This run uses the ASAP7 PDK with modified .lib files. The gates' delay, capacitance and power values were changed, so the results differ from those of the original ASAP7. The other PDK files (.lef, .gds, wire RC) are unchanged.

### config.mk
export PLATFORM = asap7
export DESIGN_NAME = pixel_scaler
export DESIGN_NICKNAME = d
export VERILOG_FILES = /design/src/rtl/pixel_scaler.sv
export SDC_FILE = /design/constraint.sdc
export NUM_CORES = 1
export LEC_CHECK = 0
export ABC_CLOCK_PERIOD_IN_PS = 1230
export BC_NLDM_LIB_FILES = /design/modified/asap7sc7p5t_AO_RVT_FF_nldm_211120.lib /design/modified/asap7sc7p5t_INVBUF_RVT_FF_nldm_220122.lib /design/modified/asap7sc7p5t_OA_RVT_FF_nldm_211120.lib /design/modified/asap7sc7p5t_SIMPLE_RVT_FF_nldm_211120.lib /design/modified/asap7sc7p5t_SEQ_RVT_FF_nldm_220123.lib
export BUFFER_PORTS_ARGS = -buffer_cell BUFx3_ASAP7_75t_R
export CORE_MARGIN = 1.2
export CORE_UTILIZATION = 40
export CORNER = BC
export DETAILED_ROUTE_END_ITERATION = 10
export SETUP_SLACK_MARGIN = 10.0
export SYNTH_ARGS = -nofsm -noshare
export SYNTH_HDL_FRONTEND = slang
export SYNTH_SLANG_ARGS = --single-unit
### constraint.sdc
# times in ps, capacitances in fF
create_clock -name clk -period 1230 [get_ports clk]
set_input_delay 61.5 -clock clk [delete_from_list [all_inputs] [get_ports clk]]
set_output_delay 61.5 -clock clk [all_outputs]
set_load 5 [all_outputs]
### src/rtl/pixel_scaler.sv
// rtl/pixel_scaler.sv - ROM-to-RAM frame rescaler: replicate-up or decimate-down by 1, 2 or 4.
// Optional block averaging in decimate mode: define PIXEL_SCALER_AVG_EN.
module pixel_scaler #(
  parameter int SRC_W  = 160,
  parameter int SRC_H  = 120,
  parameter int PIX_W  = 8,
  parameter int ADDR_W = 19
) (
  input  logic              clk,
  input  logic              rst,
  input  logic              start,
  input  logic              mode,
  input  logic [1:0]        factor_sel,
  output logic [ADDR_W-1:0] src_addr,
  input  logic [PIX_W-1:0]  src_data,
  output logic [ADDR_W-1:0] dst_addr,
  output logic [PIX_W-1:0]  dst_data,
  output logic              dst_we,
  input  logic              dst_ready,
  output logic              busy,
  output logic              done
);

  localparam int CW = $clog2(SRC_W) + 1;
  localparam int RW = $clog2(SRC_H) + 1;
  localparam logic [ADDR_W-1:0] SRC_W_A = ADDR_W'(SRC_W);
  localparam logic [CW-1:0]     SRC_W_C = CW'(SRC_W);
  localparam logic [RW-1:0]     SRC_H_C = RW'(SRC_H);

  typedef enum logic [2:0] {
    S_IDLE  = 3'd0,
    S_FETCH = 3'd1,
    S_LATCH = 3'd2,
    S_WRITE = 3'd3,
    S_DONE  = 3'd4
  } state_t;

  state_t             state_q, state_d;
  logic               mode_q, mode_d;
  logic [1:0]         sh_q, sh_d;
  logic [1:0]         fm1_q, fm1_d;
  logic [RW-1:0]      r_q, r_d;
  logic [CW-1:0]      c_q, c_d;
  logic [1:0]         di_q, di_d;
  logic [1:0]         dj_q, dj_d;
  logic [PIX_W-1:0]   pix_q, pix_d;
  logic [ADDR_W-1:0]  src_addr_q, src_addr_d;
  logic [ADDR_W-1:0]  dst_addr_q, dst_addr_d;
  logic [ADDR_W-1:0]  src_calc, dst_calc, row_base, col_base;
  logic [CW-1:0]      last_c;
  logic [RW-1:0]      last_r;
`ifdef PIXEL_SCALER_AVG_EN
  logic [1:0]         bi_q, bi_d;
  logic [1:0]         bj_q, bj_d;
  logic [PIX_W+3:0]   sum_q, sum_d, sum_next;
`endif

  // r/c index source pixels in replicate mode and output pixels in decimate mode.
  always_comb begin
    row_base = ADDR_W'(r_q) << sh_q;
    col_base = ADDR_W'(c_q) << sh_q;
    if (mode_q) begin
`ifdef PIXEL_SCALER_AVG_EN
      src_calc = (row_base + ADDR_W'(bi_q)) * SRC_W_A + col_base + ADDR_W'(bj_q);
`else
      src_calc = row_base * SRC_W_A + col_base;
`endif
      dst_calc = ADDR_W'(r_q) * (SRC_W_A >> sh_q) + ADDR_W'(c_q);
      last_c   = (SRC_W_C >> sh_q) - CW'(1);
      last_r   = (SRC_H_C >> sh_q) - RW'(1);
    end else begin
      src_calc = ADDR_W'(r_q) * SRC_W_A + ADDR_W'(c_q);
      dst_calc = (row_base + ADDR_W'(di_q)) * (SRC_W_A << sh_q) + col_base + ADDR_W'(dj_q);
      last_c   = SRC_W_C - CW'(1);
      last_r   = SRC_H_C - RW'(1);
    end
  end

  assign src_addr = (state_q == S_FETCH) ? src_calc : src_addr_q;
  assign dst_addr = (state_q == S_WRITE) ? dst_calc : dst_addr_q;
  assign dst_data = pix_q;
  assign dst_we   = (state_q == S_WRITE);
  assign busy     = (state_q != S_IDLE);
  assign done     = (state_q == S_DONE);

  always_comb begin
    state_d    = state_q;
    mode_d     = mode_q;
    sh_d       = sh_q;
    fm1_d      = fm1_q;
    r_d        = r_q;
    c_d        = c_q;
    di_d       = di_q;
    dj_d       = dj_q;
    pix_d      = pix_q;
    src_addr_d = src_addr_q;
    dst_addr_d = dst_addr_q;
`ifdef PIXEL_SCALER_AVG_EN
    bi_d       = bi_q;
    bj_d       = bj_q;
    sum_d      = sum_q;
    sum_next   = sum_q + (PIX_W+4)'(src_data);
`endif
    case (state_q)
      S_IDLE: begin
        if (start) begin
          mode_d = mode;
          case (factor_sel)
            2'b01:   begin sh_d = 2'd1; fm1_d = 2'd1; end
            2'b10:   begin sh_d = 2'd2; fm1_d = 2'd3; end
            default: begin sh_d = 2'd0; fm1_d = 2'd0; end
          endcase
          r_d     = '0;
          c_d     = '0;
          di_d    = '0;
          dj_d    = '0;
`ifdef PIXEL_SCALER_AVG_EN
          bi_d    = '0;
          bj_d    = '0;
          sum_d   = '0;
`endif
          state_d = S_FETCH;
        end
      end
      S_FETCH: begin
        src_addr_d = src_calc;
        state_d    = S_LATCH;
      end
      S_LATCH: begin
`ifdef PIXEL_SCALER_AVG_EN
        // Keep sampling the block until its bottom-right sample has arrived.
        if (mode_q && !(bi_q == fm1_q && bj_q == fm1_q)) begin
          sum_d = sum_next;
          if (bj_q == fm1_q) begin
            bj_d = '0;
            bi_d = bi_q + 2'd1;
          end else begin
            bj_d = bj_q + 2'd1;
          end
          state_d = S_FETCH;
        end else begin
          pix_d   = mode_q ? PIX_W'(sum_next >> {sh_q, 1'b0}) : src_data;
          sum_d   = '0;
          bi_d    = '0;
          bj_d    = '0;
          state_d = S_WRITE;
        end
`else
        pix_d   = src_data;
        state_d = S_WRITE;
`endif
      end
      S_WRITE: begin
        dst_addr_d = dst_calc;
        if (dst_ready) begin
          if (!mode_q && dj_q != fm1_q) begin
            dj_d = dj_q + 2'd1;
          end else if (!mode_q && di_q != fm1_q) begin
            dj_d = '0;
            di_d = di_q + 2'd1;
          end else begin
            dj_d = '0;
            di_d = '0;
            if (c_q != last_c) begin
              c_d     = c_q + CW'(1);
              state_d = S_FETCH;
            end else if (r_q != last_r) begin
              c_d     = '0;
              r_d     = r_q + RW'(1);
              state_d = S_FETCH;
            end else begin
              state_d = S_DONE;
            end
          end
        end
      end
      S_DONE:  state_d = S_IDLE;
      default: state_d = S_IDLE;
    endcase
  end

  always_ff @(posedge clk or negedge rst) begin
    if (!rst) begin
      state_q    <= S_IDLE;
      mode_q     <= 1'b0;
      sh_q       <= '0;
      fm1_q      <= '0;
      r_q        <= '0;
      c_q        <= '0;
      di_q       <= '0;
      dj_q       <= '0;
      pix_q      <= '0;
      src_addr_q <= '0;
      dst_addr_q <= '0;
`ifdef PIXEL_SCALER_AVG_EN
      bi_q       <= '0;
      bj_q       <= '0;
      sum_q      <= '0;
`endif
    end else begin
      state_q    <= state_d;
      mode_q     <= mode_d;
      sh_q       <= sh_d;
      fm1_q      <= fm1_d;
      r_q        <= r_d;
      c_q        <= c_d;
      di_q       <= di_d;
      dj_q       <= dj_d;
      pix_q      <= pix_d;
      src_addr_q <= src_addr_d;
      dst_addr_q <= dst_addr_d;
`ifdef PIXEL_SCALER_AVG_EN
      bi_q       <= bi_d;
      bj_q       <= bj_d;
      sum_q      <= sum_d;
`endif
    end
  end

endmodule
### asap7_excerpts/config.mk
# From asap7/config.mk (excerpt)
# A value set with ?= is a default, which the design's own settings replace.
export DONT_USE_CELLS          = *x1p*_ASAP7* *xp*_ASAP7*
export DONT_USE_CELLS          += SDF* ICG*
export PLACE_DENSITY ?= 0.60
export MIN_ROUTING_LAYER       ?= M2
export MIN_CLK_ROUTING_LAYER   ?= M4
export MAX_ROUTING_LAYER       ?= M7
### asap7_excerpts/tech.lef
# From asap7/lef/asap7_tech_1x_201209.lef (excerpt)
LAYER M2
  TYPE ROUTING ;
  DIRECTION HORIZONTAL ;
  WIDTH 0.018 ;
  PITCH 0.045 0.036 ;
END M2
LAYER M3
  TYPE ROUTING ;
  DIRECTION VERTICAL ;
  PITCH 0.036 ;
  WIDTH 0.018 ;
END M3
LAYER M4
  TYPE ROUTING ;
  DIRECTION HORIZONTAL ;
  PITCH 0.048 ;
  WIDTH 0.024 ;
END M4
LAYER M5
  TYPE ROUTING ;
  DIRECTION VERTICAL ;
  PITCH 0.048 ;
  WIDTH 0.024 ;
END M5
LAYER M6
  TYPE ROUTING ;
  DIRECTION HORIZONTAL ;
  PITCH 0.064 ;
  WIDTH 0.032 ;
END M6
LAYER M7
  TYPE ROUTING ;
  DIRECTION VERTICAL ;
  PITCH 0.064 ;
  WIDTH 0.032 ;
  TYPE ROUTING ;
  DIRECTION VERTICAL ;
END M7
# From asap7/lef/asap7sc7p5t_28_R_1x_220121a.lef (excerpt)
SITE asap7sc7p5t
  CLASS CORE ;
  SIZE 0.054 BY 0.270 ;
END asap7sc7p5t
### asap7_excerpts/setRC.tcl
# From asap7/setRC.tcl (excerpt)
# Resistance in kohm and capacitance in fF, per um of wire. Final timing uses extracted values instead.
set_layer_rc -layer M2 -resistance 4.62311E-02 -capacitance 1.84542E-01
set_layer_rc -layer M3 -resistance 3.63251E-02 -capacitance 1.53955E-01
set_layer_rc -layer M4 -resistance 2.03083E-02 -capacitance 1.89434E-01
set_layer_rc -layer M5 -resistance 1.93005E-02 -capacitance 1.71593E-01
set_layer_rc -layer M6 -resistance 1.18619E-02 -capacitance 1.76146E-01
set_layer_rc -layer M7 -resistance 1.25311E-02 -capacitance 1.47030E-01
set_wire_rc -signal -resistance 3.23151E-02 -capacitance 1.73323E-01
set_wire_rc -clock -resistance 5.13971E-02 -capacitance 1.44549E-01
### asap7_excerpts/modified/cells.lib
/* Modified .lib (not the original ASAP7 values) */
/* Excerpt of the modified library that the flow read. Cells: for some kinds of gate, the type with
   the most instances after synthesis of the first run. It also covers part of the worst setup path
   after synthesis of the first run. Some of that path's arcs have their delay table, with only the
   index points near the path's slews and loads. Of an arc's conditions, only those that set its
   delay on the path are kept. Further tables are examples, with their first few index points only.
   Units and nominal conditions, the same in each file, are given once. Other cells, attributes and
   tables are omitted. */
/* /design/modified/asap7sc7p5t_AO_RVT_FF_nldm_211120.lib (modified) */
library (asap7sc7p5t_AO_RVT_FF_nldm_211120) {
  delay_model : table_lookup;
  capacitive_load_unit (1,ff);
  leakage_power_unit : "1pW";
  time_unit : "1ps";
  voltage_unit : "1V";
  input_threshold_pct_fall : 50;
  input_threshold_pct_rise : 50;
  nom_voltage : 0.77;
  output_threshold_pct_fall : 50;
  output_threshold_pct_rise : 50;
  slew_lower_threshold_pct_fall : 10;
  slew_lower_threshold_pct_rise : 10;
  slew_upper_threshold_pct_fall : 90;
  slew_upper_threshold_pct_rise : 90;
  lu_table_template (delay_template_7x7_x1) {
    variable_1 : input_net_transition;
    variable_2 : total_output_net_capacitance;
  }
  cell (AO21x1_ASAP7_75t_R) {
    area : 0.08748;
    leakage_power () {
      value : 51.6695;
    }
    pin (Y) {
      direction : output;
      function : "(A1 * A2) + (B)";
    }
    pin (A1) {
      direction : input;
      capacitance : 0.657208;
    }
    pin (A2) {
      direction : input;
      capacitance : 0.672223;
    }
    pin (B) {
      direction : input;
      capacitance : 0.672531;
    }
  }
  cell (AOI21x1_ASAP7_75t_R) {
    area : 0.11664;
    pin (Y) {
      direction : output;
      function : "(!A1 * !B) + (!A2 * !B)";
      timing () {
        related_pin : "A2";
        timing_sense : negative_unate;
        timing_type : combinational;
        cell_rise (delay_template_7x7_x1) {
          index_1 ("20, 40, 80");
          index_2 ("1.44, 2.88, 5.76");
          values ( \
            "11.8715, 15.5895, 22.453", \
            "14.7206, 19.0469, 26.7129", \
            "18.9217, 24.335, 33.505" \
          );
        }
      }
    }
    pin (A1) {
      direction : input;
      capacitance : 1.31418;
    }
    pin (A2) {
      direction : input;
      capacitance : 1.15516;
    }
    pin (B) {
      direction : input;
      capacitance : 1.31612;
    }
  }
}
/* /design/modified/asap7sc7p5t_INVBUF_RVT_FF_nldm_220122.lib (modified) */
library (asap7sc7p5t_INVBUF_RVT_FF_nldm_211120) {
  lu_table_template (delay_template_7x7_x1) {
    variable_1 : input_net_transition;
    variable_2 : total_output_net_capacitance;
  }
  cell (BUFx2_ASAP7_75t_R) {
    area : 0.0729;
    leakage_power () {
      value : 46.0987;
    }
    pin (Y) {
      direction : output;
      function : "A";
      timing () {
        related_pin : "A";
        timing_sense : positive_unate;
        timing_type : combinational;
        cell_fall (delay_template_7x7_x1) {
          index_1 ("20, 40, 80, 160");
          index_2 ("5.76, 11.52, 23.04");
          values ( \
            "37.4609, 48.1523, 69.0249", \
            "45.2312, 56.063, 76.9623", \
            "55.9455, 67.0773, 87.9211", \
            "71.1445, 82.4964, 103.401" \
          );
        }
      }
    }
    pin (A) {
      direction : input;
      capacitance : 0.663598;
    }
  }
  cell (INVx1_ASAP7_75t_R) {
    area : 0.04374;
    leakage_power () {
      value : 25.1145;
    }
    pin (Y) {
      direction : output;
      function : "!A";
      timing () {
        related_pin : "A";
        timing_sense : negative_unate;
        timing_type : combinational;
        cell_rise (delay_template_7x7_x1) {
          index_1 ("10, 20, 40, 80");
          index_2 ("0.72, 1.44, 2.88");
          values ( \
            "10.4487, 13.8604, 19.8894", \
            "13.7244, 18.2563, 25.3974", \
            "18.3005, 24.3102, 33.8763", \
            "24.5973, 32.8485, 45.6004" \
          );
        }
      }
    }
    pin (A) {
      direction : input;
      capacitance : 0.690553;
    }
  }
}
/* /design/modified/asap7sc7p5t_OA_RVT_FF_nldm_211120.lib (modified) */
library (asap7sc7p5t_OA_RVT_FF_nldm_211120) {
  lu_table_template (delay_template_7x7_x1) {
    variable_1 : input_net_transition;
    variable_2 : total_output_net_capacitance;
  }
  cell (OA211x2_ASAP7_75t_R) {
    area : 0.11664;
    leakage_power () {
      value : 71.4155;
    }
    pin (Y) {
      direction : output;
      function : "(A1 * B * C) + (A2 * B * C)";
    }
    pin (A1) {
      direction : input;
      capacitance : 0.606106;
    }
    pin (A2) {
      direction : input;
      capacitance : 0.638869;
    }
    pin (B) {
      direction : input;
      capacitance : 0.489459;
    }
    pin (C) {
      direction : input;
      capacitance : 0.500932;
    }
  }
  cell (OA31x2_ASAP7_75t_R) {
    area : 0.2187;
    pin (Y) {
      direction : output;
      function : "(A1 * B1) + (A2 * B1) + (A3 * B1)";
      timing () {
        related_pin : "A2";
        timing_sense : positive_unate;
        timing_type : combinational;
        cell_fall (delay_template_7x7_x1) {
          index_1 ("5, 10, 20");
          index_2 ("1.44, 2.88, 5.76");
          values ( \
            "16.2368, 18.6662, 22.6742", \
            "17.3173, 19.7382, 23.7536", \
            "19.3622, 21.7944, 25.8005" \
          );
        }
      }
    }
    pin (A1) {
      direction : input;
      capacitance : 1.09408;
    }
    pin (A2) {
      direction : input;
      capacitance : 1.09891;
    }
    pin (A3) {
      direction : input;
      capacitance : 1.29773;
    }
    pin (B1) {
      direction : input;
      capacitance : 0.622904;
    }
  }
}
/* /design/modified/asap7sc7p5t_SIMPLE_RVT_FF_nldm_211120.lib (modified) */
library (asap7sc7p5t_SIMPLE_RVT_FF_nldm_250407) {
  lu_table_template (delay_template_7x7) {
    variable_1 : input_net_transition;
    variable_2 : total_output_net_capacitance;
  }
  power_lut_template (power_template_7x7) {
    variable_1 : input_transition_time;
    variable_2 : total_output_net_capacitance;
  }
  cell (AND3x1_ASAP7_75t_R) {
    area : 0.08748;
    cell_leakage_power : 32.886;
    leakage_power () {
      value : 32.886;
    }
    pin (Y) {
      direction : output;
      function : "(A * B * C)";
      timing () {
        related_pin : "C";
        timing_sense : positive_unate;
        timing_type : combinational;
        cell_rise (delay_template_7x7) {
          index_1 ("5, 10, 20");
          index_2 ("1.44, 2.88");
          values ( \
            "31.1883, 38.2226", \
            "32.2388, 39.2771", \
            "34.1463, 41.2036" \
          );
        }
      }
    }
    pin (A) {
      direction : input;
      capacitance : 0.535724;
    }
    pin (B) {
      direction : input;
      capacitance : 0.502207;
    }
    pin (C) {
      direction : input;
      capacitance : 0.529242;
    }
  }
  cell (FAx1_ASAP7_75t_R) {
    area : 0.20412;
    cell_leakage_power : 53.8091;
    leakage_power () {
      value : 53.8091;
    }
    pin (CON) {
      direction : output;
      function : "(!A * !B) + (!A * !CI) + (!B * !CI)";
      timing () {
        related_pin : "B";
        timing_sense : negative_unate;
        timing_type : combinational;
        when : "(!A * CI)";
        cell_rise (delay_template_7x7) {
          index_1 ("20, 40");
          index_2 ("5.76, 11.52, 23.04");
          values ( \
            "51.5518, 84.7323, 150.773", \
            "58.6673, 91.9126, 157.997" \
          );
        }
      }
      internal_power () {
        related_pin : "CI";
        rise_power (power_template_7x7) {
          index_1 ("5, 10");
          index_2 ("0.72, 1.44, 2.88");
          values ( \
            "0.811866, 0.817458, 0.821576", \
            "0.799919, 0.808687, 0.81626" \
          );
        }
      }
    }
    pin (SN) {
      direction : output;
      function : "(A * B * !CI) + (A * !B * CI) + (!A * B * CI) + (!A * !B * !CI)";
    }
    pin (A) {
      direction : input;
      capacitance : 1.90025;
    }
    pin (B) {
      direction : input;
      capacitance : 2.08504;
    }
    pin (CI) {
      direction : input;
      capacitance : 1.5357;
    }
  }
  cell (NAND2x1_ASAP7_75t_R) {
    area : 0.08748;
    cell_leakage_power : 41.623;
    leakage_power () {
      value : 41.623;
    }
    pin (Y) {
      direction : output;
      function : "(!A) + (!B)";
      timing () {
        related_pin : "B";
        timing_sense : negative_unate;
        timing_type : combinational;
        cell_fall (delay_template_7x7) {
          index_1 ("10, 20");
          index_2 ("1.44, 2.88, 5.76, 11.52");
          values ( \
            "12.2312, 16.8209, 25.7106, 43.3876", \
            "15.1372, 21.0122, 30.3625, 48.0474" \
          );
        }
      }
    }
    pin (A) {
      direction : input;
      capacitance : 0.938713;
    }
    pin (B) {
      direction : input;
      capacitance : 0.940078;
    }
  }
  cell (NOR2x1_ASAP7_75t_R) {
    area : 0.08748;
    cell_leakage_power : 25.6888;
    leakage_power () {
      value : 25.6888;
    }
    pin (Y) {
      direction : output;
      function : "(!A * !B)";
      timing () {
        related_pin : "A";
        timing_sense : negative_unate;
        timing_type : combinational;
        cell_rise (delay_template_7x7) {
          index_1 ("5, 10");
          index_2 ("0.72, 1.44");
          values ( \
            "9.95342, 12.7246", \
            "11.7413, 14.6009" \
          );
        }
      }
    }
    pin (A) {
      direction : input;
      capacitance : 1.19838;
    }
    pin (B) {
      direction : input;
      capacitance : 1.21461;
    }
  }
  cell (OR2x2_ASAP7_75t_R) {
    area : 0.08748;
    pin (Y) {
      direction : output;
      function : "(A) + (B)";
      timing () {
        related_pin : "B";
        timing_sense : positive_unate;
        timing_type : combinational;
        cell_fall (delay_template_7x7) {
          index_1 ("10, 20");
          index_2 ("1.44, 2.88");
          values ( \
            "20.9045, 23.7974", \
            "24.479, 27.3557" \
          );
        }
      }
    }
    pin (A) {
      direction : input;
      capacitance : 0.556895;
    }
    pin (B) {
      direction : input;
      capacitance : 0.554881;
    }
  }
  cell (OR3x1_ASAP7_75t_R) {
    area : 0.08748;
    cell_leakage_power : 29.8507;
    leakage_power () {
      value : 29.8507;
    }
    pin (Y) {
      direction : output;
      function : "(A) + (B) + (C)";
    }
    pin (A) {
      direction : input;
      capacitance : 0.634084;
    }
    pin (B) {
      direction : input;
      capacitance : 0.594791;
    }
    pin (C) {
      direction : input;
      capacitance : 0.62688;
    }
  }
  cell (TIEHIx1_ASAP7_75t_R) {
    area : 0.04374;
    cell_leakage_power : 0.380532;
    leakage_power () {
      value : 0.380532;
    }
    pin (H) {
      direction : output;
      function : "1";
    }
  }
  cell (XNOR2x2_ASAP7_75t_R) {
    area : 0.16038;
    cell_leakage_power : 57.1151;
    leakage_power () {
      value : 57.1151;
    }
    pin (Y) {
      direction : output;
      function : "(A * B) + (!A * !B)";
      timing () {
        related_pin : "A";
        timing_sense : negative_unate;
        timing_type : combinational;
        when : "!B";
        cell_fall (delay_template_7x7) {
          index_1 ("10, 20, 40, 80");
          index_2 ("2.88, 5.76, 11.52");
          values ( \
            "29.5591, 33.9753, 41.6448", \
            "32.0308, 36.4475, 44.1097", \
            "35.402, 39.8106, 47.4841", \
            "40.0251, 44.4469, 52.1124" \
          );
        }
      }
      internal_power () {
        related_pin : "B";
        rise_power (power_template_7x7) {
          index_1 ("5, 10, 20");
          index_2 ("1.44, 2.88");
          values ( \
            "1.35814, 1.37957", \
            "1.34516, 1.36531", \
            "1.3373, 1.35785" \
          );
        }
      }
    }
    pin (A) {
      direction : input;
      capacitance : 1.00648;
    }
    pin (B) {
      direction : input;
      capacitance : 0.943336;
    }
  }
}
/* /design/modified/asap7sc7p5t_SEQ_RVT_FF_nldm_220123.lib (modified) */
library (asap7sc7p5t_SEQ_RVT_FF_nldm_220123) {
  lu_table_template (delay_template_7x7) {
    variable_1 : input_net_transition;
    variable_2 : total_output_net_capacitance;
  }
  power_lut_template (passive_power_template_7x1) {
    variable_1 : input_transition_time;
  }
  cell (DFFASRHQNx1_ASAP7_75t_R) {
    area : 0.37908;
    leakage_power () {
      value : 125.843;
    }
    pin (QN) {
      direction : output;
      function : "IQN";
      timing () {
        related_pin : "CLK";
        timing_sense : non_unate;
        timing_type : rising_edge;
        cell_fall (delay_template_7x7) {
          index_1 ("5, 10");
          index_2 ("0.72, 1.44, 2.88");
          values ( \
            "59.8967, 66.3227, 76.6808", \
            "62.4095, 68.8438, 79.203" \
          );
        }
      }
    }
    pin (CLK) {
      direction : input;
      capacitance : 0.39749;
      internal_power () {
        when : "(!D * !RESETN * !SETN * !QN)";
        rise_power (passive_power_template_7x1) {
          index_1 ("5, 10");
          values ( \
            "0.551925, 0.543939" \
          );
        }
      }
    }
    pin (D) {
      direction : input;
      capacitance : 0.492509;
    }
    pin (RESETN) {
      direction : input;
      capacitance : 0.634298;
    }
    pin (SETN) {
      direction : input;
      capacitance : 0.919923;
    }
    ff (IQN,IQNN) {
      clear : "!SETN";
      clocked_on : "CLK";
      next_state : "!D";
      preset : "!RESETN";
    }
  }
}
The following results are with the modified .lib, not the original.
== Use of the excerpt's cells after synthesis of the first run ==
Cells by type
  INVx1: count 111, total area 4.855 µm²
  XNOR2x2: count 104, total area 16.680 µm²
  AO21x1: count 100, total area 8.748 µm²
  NAND2x1: count 81, total area 7.086 µm²
  DFFASRHQNx1: count 74, total area 28.052 µm²
  BUFx2: count 68, total area 4.957 µm²
  AND3x1: count 65, total area 5.686 µm²
  OR3x1: count 62, total area 5.424 µm²
  OR2x2: count 55, total area 4.811 µm²
  OA211x2: count 52, total area 6.065 µm²
  FAx1: count 48, total area 9.798 µm²
  AOI21x1: count 40, total area 4.666 µm²
  NOR2x1: count 37, total area 3.237 µm²
  OA31x2: count 3, total area 0.656 µm²
  TIEHIx1: count 1, total area 0.044 µm²
  other types (36): count 325, total area 41.261 µm²
  total: count 1226, total area 152.026 µm²

== Cell delays on the worst setup path before layout of the first run ==
No wires, ideal clock.
Launch
  kind: register -> output
  clock arrival at the launching flip-flop: 0.0 ps
Arc by arc
  DFFASRHQNx1: pins CLK to QN, transitions rise to fall, slew at the input 0.0 ps, output load 1.98 fF, cell delay 67.7 ps
  BUFx3: pins A to Y, transitions fall to fall, slew at the input 36.0 ps, output load 7.76 fF, cell delay 41.5 ps
  BUFx3: pins A to Y, transitions fall to fall, slew at the input 25.9 ps, output load 7.87 fF, cell delay 37.8 ps
  BUFx2: pins A to Y, transitions fall to fall, slew at the input 25.7 ps, output load 7.44 fF, cell delay 42.8 ps
  BUFx2: pins A to Y, transitions fall to fall, slew at the input 33.5 ps, output load 7.46 fF, cell delay 45.9 ps
  BUFx2: pins A to Y, transitions fall to fall, slew at the input 34.0 ps, output load 7.97 fF, cell delay 47.0 ps
  BUFx2: pins A to Y, transitions fall to fall, slew at the input 35.9 ps, output load 9.42 fF, cell delay 50.5 ps
  BUFx2: pins A to Y, transitions fall to fall, slew at the input 41.3 ps, output load 7.14 fF, cell delay 48.2 ps
  AOI21x1: pins A2 to Y, transitions fall to rise, slew at the input 33.2 ps, output load 1.44 fF, cell delay 13.8 ps
  NAND2x1: pins B to Y, transitions rise to fall, slew at the input 16.7 ps, output load 3.98 fF, cell delay 23.2 ps
  FAx1: pins B to CON, transitions fall to rise, slew at the input 36.2 ps, output load 5.92 fF, cell delay 58.2 ps
  INVx1: pins A to Y, transitions rise to fall, slew at the input 97.3 ps, output load 4.75 fF, cell delay 52.9 ps
  [... 6 more ...]
  XOR2x2: pins A to Y, transitions fall to rise, slew at the input 43.9 ps, output load 2.38 fF, cell delay 35.0 ps
  AND3x1: pins C to Y, transitions rise to rise, slew at the input 13.0 ps, output load 2.08 fF, cell delay 35.9 ps
  FAx1: pins B to SN, transitions rise to fall, slew at the input 28.4 ps, output load 1.24 fF, cell delay 44.5 ps
  INVx1: pins A to Y, transitions fall to rise, slew at the input 33.0 ps, output load 2.00 fF, cell delay 25.6 ps
  XNOR2x2: pins A to Y, transitions rise to fall, slew at the input 31.6 ps, output load 5.03 fF, cell delay 37.3 ps
  OR2x2: pins B to Y, transitions fall to fall, slew at the input 18.3 ps, output load 2.53 fF, cell delay 26.0 ps
  OA211x2: pins C to Y, transitions fall to fall, slew at the input 14.2 ps, output load 0.73 fF, cell delay 27.5 ps
  OA21x2: pins A2 to Y, transitions fall to fall, slew at the input 10.0 ps, output load 1.10 fF, cell delay 17.0 ps
  OA31x2: pins A2 to Y, transitions fall to fall, slew at the input 7.0 ps, output load 1.00 fF, cell delay 15.9 ps
  MAJx2: pins C to Y, transitions fall to fall, slew at the input 9.3 ps, output load 1.74 fF, cell delay 23.9 ps
  NAND3x1: pins C to Y, transitions fall to rise, slew at the input 11.4 ps, output load 0.54 fF, cell delay 19.0 ps
  AND4x1: pins A to Y, transitions rise to rise, slew at the input 21.2 ps, output load 5.49 fF, cell delay 60.6 ps
End of the path
  arrival time: 1105.1 ps
  required time: 1168.5 ps
  path slack: 63.4 ps

The following results are with the modified .lib, not the original.
==> results of run 1 <==
layer usage:
layer  part of all wire  vias up  wire length (um)  GRT usage
M7                    0        -                 0          0
M6                    0        0                 0          0
M5                0.014        2                53     0.0145
M4                0.086       64               327     0.0231
M3                 0.50      717              1910      0.194
M2                 0.40     6713              1530      0.229
M1                    -     4214                 -          -
timing repair:
item,in CTS,in global routing
endpoints found under the setup margin,0,0
hold buffers,14,1
hold endpoints to repair,32,1
through the flow:
step                 util  std cells  setup slack [ps]
floorplan               -       1299              63.4
global placement    0.429       1438               178
detailed placement  0.429       1438               163
CTS                 0.436       1468              63.8
global route        0.436       1469              12.2
finish              0.436       1469              59.3
registers in the layout (all words and copies together) (netlist names), 3 cells and up:
signal and count:
src_addr_q 19, dst_data 8, c_q 9, state_q 3, r_q 8, dst_addr_q 19
layout by cell type, fill, tap and decap left out, drive strengths merged, types with 45 or more instances in the layout:
cell type	n
FA	48
OA211	52
INV	120
AND3	65
DFFASRHQN	74
OR2	56
XNOR2	109
OA21	45
OR3	65
NAND2	85
AND2	55
TIEHI	74
BUF	107
AO21	100
critical path: stages, from the launching register on:
cell         delay, ps
DFFASRHQNx1        132
INVx2               28
AND2x2              35
AOI21x1             10
NAND2x1             35
FAx1                70
INVx1               69
AO211x2             33
AOI21x1             14
NAND2x1             26
XOR2x2              32
NAND2x1             17
AND4x1              48
FAx1                66
XOR2x2              39
AND3x1              36
FAx1                55
INVx1               26
AND2x2              36
XNOR2x2             26
NOR2x1              24
OR3x1               37
OAI22x1             12
OR3x1               22
MAJx2               24
NAND3x1             11
AO32x1              28
BUFx3               29
worst min path at each step:
stage	from	to	slack [ps]	cells after the start
floorplan	rst	c_q[0]$_DFFE_PN0P_	34	0
global placement	src_addr_q[1]$_DFF_PN0_	src_addr_q[1]$_DFF_PN0_	56	1
detailed placement	src_addr_q[8]$_DFF_PN0_	src_addr_q[8]$_DFF_PN0_	57	1
CTS	start	state_q[0]$_DFFE_PN0P_	0.9	3
global route	rst	dst_data[6]$_DFFE_PN0P_	12	3
finish	rst	dst_data[6]$_DFFE_PN0P_	13	3
logic make-up after synthesis:
| family | Yosys count |
|---|---|
| compound gates | 334 |
| simple gates | 404 |
| fa+ha+maj | 64 |
| other cells | 1 |
| buf+inv | 199 |
| xor+xnor | 150 |
| flops | 74 |
final cells by class:
type                    instances  area [um^2]
fillers                      1906          210
multi-input cells             952          112
flip-flops and latches         74         28.1
repair buffers                 95         8.21
inverters                     116         5.28
well taps                     142         4.14
tie cells                      74         3.24
clock buffers                  12         1.34
clock inverters                 4        0.321
==> metrics.txt, run 1 <==
Primary FF master, synth DFFASRHQNx1; final hold slack 12.9 ps; Final period util 0.952; vias per cell 7.97; Worst Path Arrival 1109 ps; Unique masters post-synth 51; setup repair bufs after CTS 0; WL/cell 2.60 um; Crit Reg-Reg Startpoint sh_q[0]$_DFFE_PN0P_; register area share after synthesis 0.185; H-tree lvl count 3; Row Count 71; Fin. Hold Viols 0; # setup viols final 0; share of synthesized registers carrying an async set or reset 1.00; area of the core 373 um^2; Compound-Gate Fraction of Synth Area 0.255; routed wire length 3820 um; Die Span Y 21.9 um; placed cell area 160 um^2; main combinational cell family by area after synthesis compound AO/OA/AOI/OAI gates; RSZ-0062 raised after global routing false; Starting Density 0.408; All-Layer GR Usage 0.0949; required time worst endpoint 1169 ps; clock sink total 74; CTS Buffer Depth 2; Residual DRC 0; Vias 11,700; root buf cell BUFx4; Simple-Gate Fraction of Synth Area 0.245; Port Buf Inserts 63; max frequency 854 MHz; die extent in x 21.9 um; R2R Setup Slk 215 ps; vias in the first global route 10,100; clk_skew 4.87 ps; fin. max-slew vios 0; Cell Area, Synth 152 um^2; I/O pins 64; XOR/XNOR Fraction of Synth Area 0.159; RD Place Congestion 0.613; Sum Neg Setup Slack 0 ps; share of cells above drive strength 1 0.395; Ys Warns 1; CP Class reg2out; die area 479 um^2; Worst Tran Pin Value 196 ps; CTS clock-pin slew for the worst setup and hold paths 27 ps; worst skew pair latency 84 ps; Post-synth top cells INVx1 (111), XNOR2x2 (104), AO21x1 (100); syn avg cell area 0.124 um^2; post-route cell area 163 um^2; outcome finished clean; Rel. slew slack 0.389; CTS Buf Count 9; reg2reg path depth 26; drt pass-1 iters 4; first-pass GRT wire length 5770 um; Detailed Place HPWL 2980 um; most repeated cell in the gate-level netlist after synthesis INVx1; min Tclk post-route 1171 ps; post-synth top area share 0.185; Setup crit end kind output port; TritonCTS clock tree done; #FFs+latches synth 74; ANT cells 0; Setup crit end dst_addr[18]; nets@finish 1,385; max_cap viols 0; Routed Antenna Nets 0; Resized Gates After CTS 0; CP Launch Type register; grt total ovfl 0; Syn Inst Count 1,226; largest area contributor in the netlist DFFASRHQNx1; Max FO, Critical Path 12; Crit Reg-Reg Endpoint dst_addr_q[18]$_DFF_PN0_; Worst Setup SP sh_q[0]$_DFFE_PN0P_; worst hold path type in2async; number of DRC markers in iteration 0 320; largest net degree at the start of global routing 74; Synth-to-Final Area Change 6.98%; ranking of synthesized cells by area DFFASRHQNx1 (18%), XNOR2x2 (11%), FAx1 (6.4%); adder-cell share of the synthesized area 0.0783
Power of run 1 is not shown: default switching activity piles up to over one toggle a cycle in this logic, so the estimate is an artifact.
==> run 2: changes to the inputs <==
- ABC_CLOCK_PERIOD_IN_PS: 1230 -> unset
- clock period: 1230 -> 960 ps (I/O delays scaled with it)
The following results are with the modified .lib, not the original.
==> run 2 against run 1 <==
Register-to-register slack worse by 73 ps. Sequential share of layout area down 0.59 points. Critical path type unchanged. Routed wire length unchanged. Core utilization up 1.5 points. Critical endpoint unchanged. Non-clock buffer count up 47. First-iteration DRC count down 16%. Design area up 3.5%.
==> metrics.txt, run 2 (same netlist as run 1, synthesis figures left out) <==
required time worst endpoint 912 ps; max_cap viols 0; CP Launch Type register; die extent in x 21.9 um; I/O pins 64; final core utilization 0.452; Row Count 71; Final period util 0.991; Die Span Y 21.9 um; setup slack at placement 22.0 ps; CP max stage delay 96 ps; Synth-to-Final Area Change 10.8%; max frequency 1050 MHz; grt total ovfl 0; CTS Buf Count 9; Setup crit end kind output port; clk_skew 6.64 ps; root buf cell BUFx4; critical path's top delay family simple AND/OR/NAND/NOR gates; first-pass GRT wire length 5710 um; GRT M4 Usage 0.0180; # setup viols final 0; Starting Density 0.408; most common cell after layout, fill and taps aside BUFx3; GR peak layer M2; drt pass-1 iters 4; min Tclk post-route 951 ps; worst skew pair latency 82 ps; die area 479 um^2; fin. max-slew vios 0; Rel. slew slack 0.206; setup ws final 8.52 ps; CTS clock-pin slew for the worst setup and hold paths 28 ps; post-route cell area 168 um^2; largest net degree at the start of global routing 75; Detailed Place HPWL 2900 um; Max FO, Critical Path 5; nets@finish 1,432; TritonCTS clock tree done; CP Buf/Inv Count 4; vias per cell 7.83; All-Layer GR Usage 0.0929; outcome finished clean; share of cells above drive strength 1 0.425; GR Layer Usage M2 0.227; largest registers dst_addr_q x19, src_addr_q x19, c_q x9; vias in the first global route 10,300; CP Class reg2out; WL/cell 2.52 um; Vias 11,900; placed cell area 161 um^2; worst hold path type in2reg; Worst Tran Pin Value 254 ps; Routed Antenna Nets 0; number of DRC markers in iteration 0 269; Residual DRC 0; Fin. Hold Viols 0; Port Buf Inserts 63; RD Place Congestion 0.584; routed wire length 3820 um; H-tree lvl count 3; Worst Path Arrival 903 ps; area of the core 373 um^2; RSZ-0062 raised after global routing true; CTS Buffer Depth 2; clock sink total 74; ANT cells 0; M3 Usage GRT 0.190; Sum Neg Setup Slack 0 ps; slowest stage cell on the critical path DFFASRHQNx1; most frequent cells in the layout BUFx3 (113), INVx1 (107), XNOR2x2 (104)
==> run 2: cell count changes in the layout (fill, tap and decap cells not counted), moves of 3 or more <==
cell,previous run,this run
BUFx6f,2,7
NAND2x1,81,76
AND2x2,54,49
INVx3,3,0
BUFx3,78,113
NAND2x2,4,9
BUFx4,9,12
AND2x4,1,6
==> run 2: what timing repair did <==
item | CTS | global route
endpoints found under the hold margin | 64 | 5
gates cloned | 1 | 2
setup buffers | 15 | 17
hold buffers | 16 | 1
pin swaps | 14 | 21
endpoints found under the setup margin | 9 | 6
gates resized for setup | 17 | 10
==> run 2: worst min-delay path, cell delays in order <==
cell    delay [ps]
BUFx2           16
BUFx3           19
AND3x1          18
AO21x1          12
==> run 2: final cells by class <==
class                      count  area, um^2
clock buffer                  12        1.47
clock inverter                 3       0.262
fill                        1945         204
inverter                     116        5.35
multi-input combinational    952         113
sequential                    74        28.1
tap                          142        4.14
tie                           74        3.24
timing repair buffer         142        13.0
==> run 2: routing by layer <==
metal / share of wire / up-vias / wire (um)
M7: 0 / - / 0
M6: 0 / 0 / 0
M5: 0.014 / 2 / 52
M4: 0.076 / 47 / 292
M3: 0.51 / 635 / 1940
M2: 0.40 / 6869 / 1530
M1: - / 4306 / -
==> run 2: path summary, 6_finish.rpt <==
path	slack, ps	to	start	cells past startpoint
max reg2reg	142	dst_addr_q[18]$_DFF_PN0_	sh_q[0]$_DFFE_PN0P_	24
min in group asynchronous	13	dst_data[5]$_DFFE_PN0P_	rst	3
max	9	dst_addr[18]	sh_q[0]$_DFFE_PN0P_	27
max in group asynchronous	865	dst_addr_q[16]$_DFF_PN0_	rst	3
min reg2reg	57	src_addr_q[17]$_DFF_PN0_	src_addr_q[17]$_DFF_PN0_	1
min	7	dst_data[5]$_DFFE_PN0P_	src_data[5]	4
==> run 2: per-stage QoR <==
step	std cells	hold slack [ps]
after detailed placement	1448	56.3
after global placement	1448	56.1
final	1515	7.34
after CTS	1495	3.53
after global routing	1515	2.23
after floorplan	1299	20.3
Power of run 2 is left out for the same reason.
==> run 3: changes to the inputs <==
- CORE_UTILIZATION: 40 -> 55
- PLACE_DENSITY: unset -> 0.78
- REMOVE_ABC_BUFFERS: unset -> 1
The following results are with the modified .lib, not the original.
==> run 3 against run 2 <==
The run now ends with hold timing unresolved. First-iteration DRC count grew 1.5%. Sequential share of layout area increased by 0.081 points. Via count fell by 1.3%. Hold slack lost 7.8 ps. Critical path type unchanged.
==> metrics.txt, run 3 (same netlist as run 1, synthesis figures left out) <==
R2R Setup Slk 134 ps; routed wire length 3370 um; worst hold path type in2async; Worst Path Arrival 911 ps; root buf cell BUFx4; Synth-to-Final Area Change 10.2%; area of the multi-input gates 113 um^2; max_cap viols 0; CP Class reg2out; Fin. Hold Viols 1; RD Place Congestion 0.618; Rel. slew slack 0.266; I/O pins 64; CTS clock-pin slew for the worst setup and hold paths 30 ps; CTS Buffer Depth 2; ANT cells 0; Final period util 0.999; largest net degree at the start of global routing 75; Setup crit end kind output port; area of the core 273 um^2; CP Buf/Inv Count 4; Max FO, Critical Path 5; Routed Antenna Nets 0; All-Layer GR Usage 0.110; Port Buf Inserts 63; vias per cell 7.84; critical path's top delay family simple AND/OR/NAND/NOR gates; clock sink total 74; Detailed Place HPWL 2590 um; vias in the first global route 10,400; clk_skew 5.67 ps; share of cells above drive strength 1 0.423; # setup viols final 0; Row Count 61; failing checks hold timing; Worst Tran Pin Value 235 ps; most common cell after layout, fill and taps aside BUFx3; CTS Buf Count 9; H-tree lvl count 3; TritonCTS clock tree done; outcome finished, violations left; FILL cells 1,431; fin. max-slew vios 0; slowest stage cell on the critical path DFFASRHQNx1; number of DRC markers in iteration 0 273; Starting Density 0.557; worst skew pair latency 80 ps; die area 362 um^2; largest registers dst_addr_q x19, src_addr_q x19, c_q x9; min Tclk post-route 959 ps; RSZ-0062 raised after global routing true; Residual DRC 0; Die Span Y 19.0 um; area taken by flip-flops and latches 28.1 um^2; most frequent cells in the layout BUFx3 (111), INVx1 (106), XNOR2x2 (104); CP max stage delay 87 ps; CP Launch Type register; Vias 11,700; WL/cell 2.26 um; first-pass GRT wire length 5260 um; drt pass-1 iters 4; grt total ovfl 0; max frequency 1040 MHz; final hold slack -0.445 ps; nets@finish 1,428; die extent in x 19.0 um; required time worst endpoint 912 ps
## run 3: area by class of cell
type | count | area share
tie | 74 | 0.0193
tap | 122 | 0.0212
clock inverter | 4 | 0.00218
clock buffer | 12 | 0.00879
multi-input combinational | 952 | 0.673
inverter | 116 | 0.0320
sequential | 74 | 0.167
timing repair buffer | 138 | 0.0758
## run 3: worst paths after layout
check	cells after the start	to	start
worst max register to register	26	dst_addr_q[18]$_DFF_PN0_	sh_q[0]$_DFFE_PN0P_
worst min register to register	1	src_addr_q[18]$_DFF_PN0_	src_addr_q[18]$_DFF_PN0_
max in group asynchronous	2	dst_addr_q[11]$_DFF_PN0_	rst
worst min-delay path	2	c_q[8]$_DFFE_PN0P_	rst
min in group clk	4	dst_data[4]$_DFFE_PN0P_	src_data[4]
worst max-delay path	27	dst_addr[18]	sh_q[0]$_DFFE_PN0P_
## run 3: metrics by stage
| stage | cell area, um^2 | utilization | TNS [ps] | worst slack, ps | instances |
|---|---|---|---|---|---|
| 2_1_floorplan | 149 | - | -36478 | -889 | 1216 |
| 3_3_place_gp | 160 | 0.587 | 0 | 64.5 | 1431 |
| 3_5_place_dp | 160 | 0.587 | 0 | 49.2 | 1431 |
| 4_1_cts | 165 | 0.606 | 0 | 8.56 | 1477 |
| 5_1_grt | 168 | 0.614 | -63.3 | -26.7 | 1492 |
| 6_report | 168 | 0.614 | 0 | 0.976 | 1492 |
## run 3: repair_timing
item / in CTS / in global routing
setup endpoints to repair: 7 / 7
hold buffers: 16 / 0
cloned: 0 / 1
pin swaps: 18 / 25
setup buffers: 14 / 14
endpoints found under the hold margin: 75 / 0
gates resized for setup: 23 / 26
## run 3: metal layers
metal	vias up	global-route usage	routed length [um]	share of wire
M4	68	0.0217	408	0.12
M1	4303	-	-	-
M7	-	0	0	0
M5	0	0.0196	67	0.020
M6	0	0	0	0
M2	6460	0.273	1230	0.36
M3	873	0.223	1670	0.49
Power of run 3 is left out for the same reason.
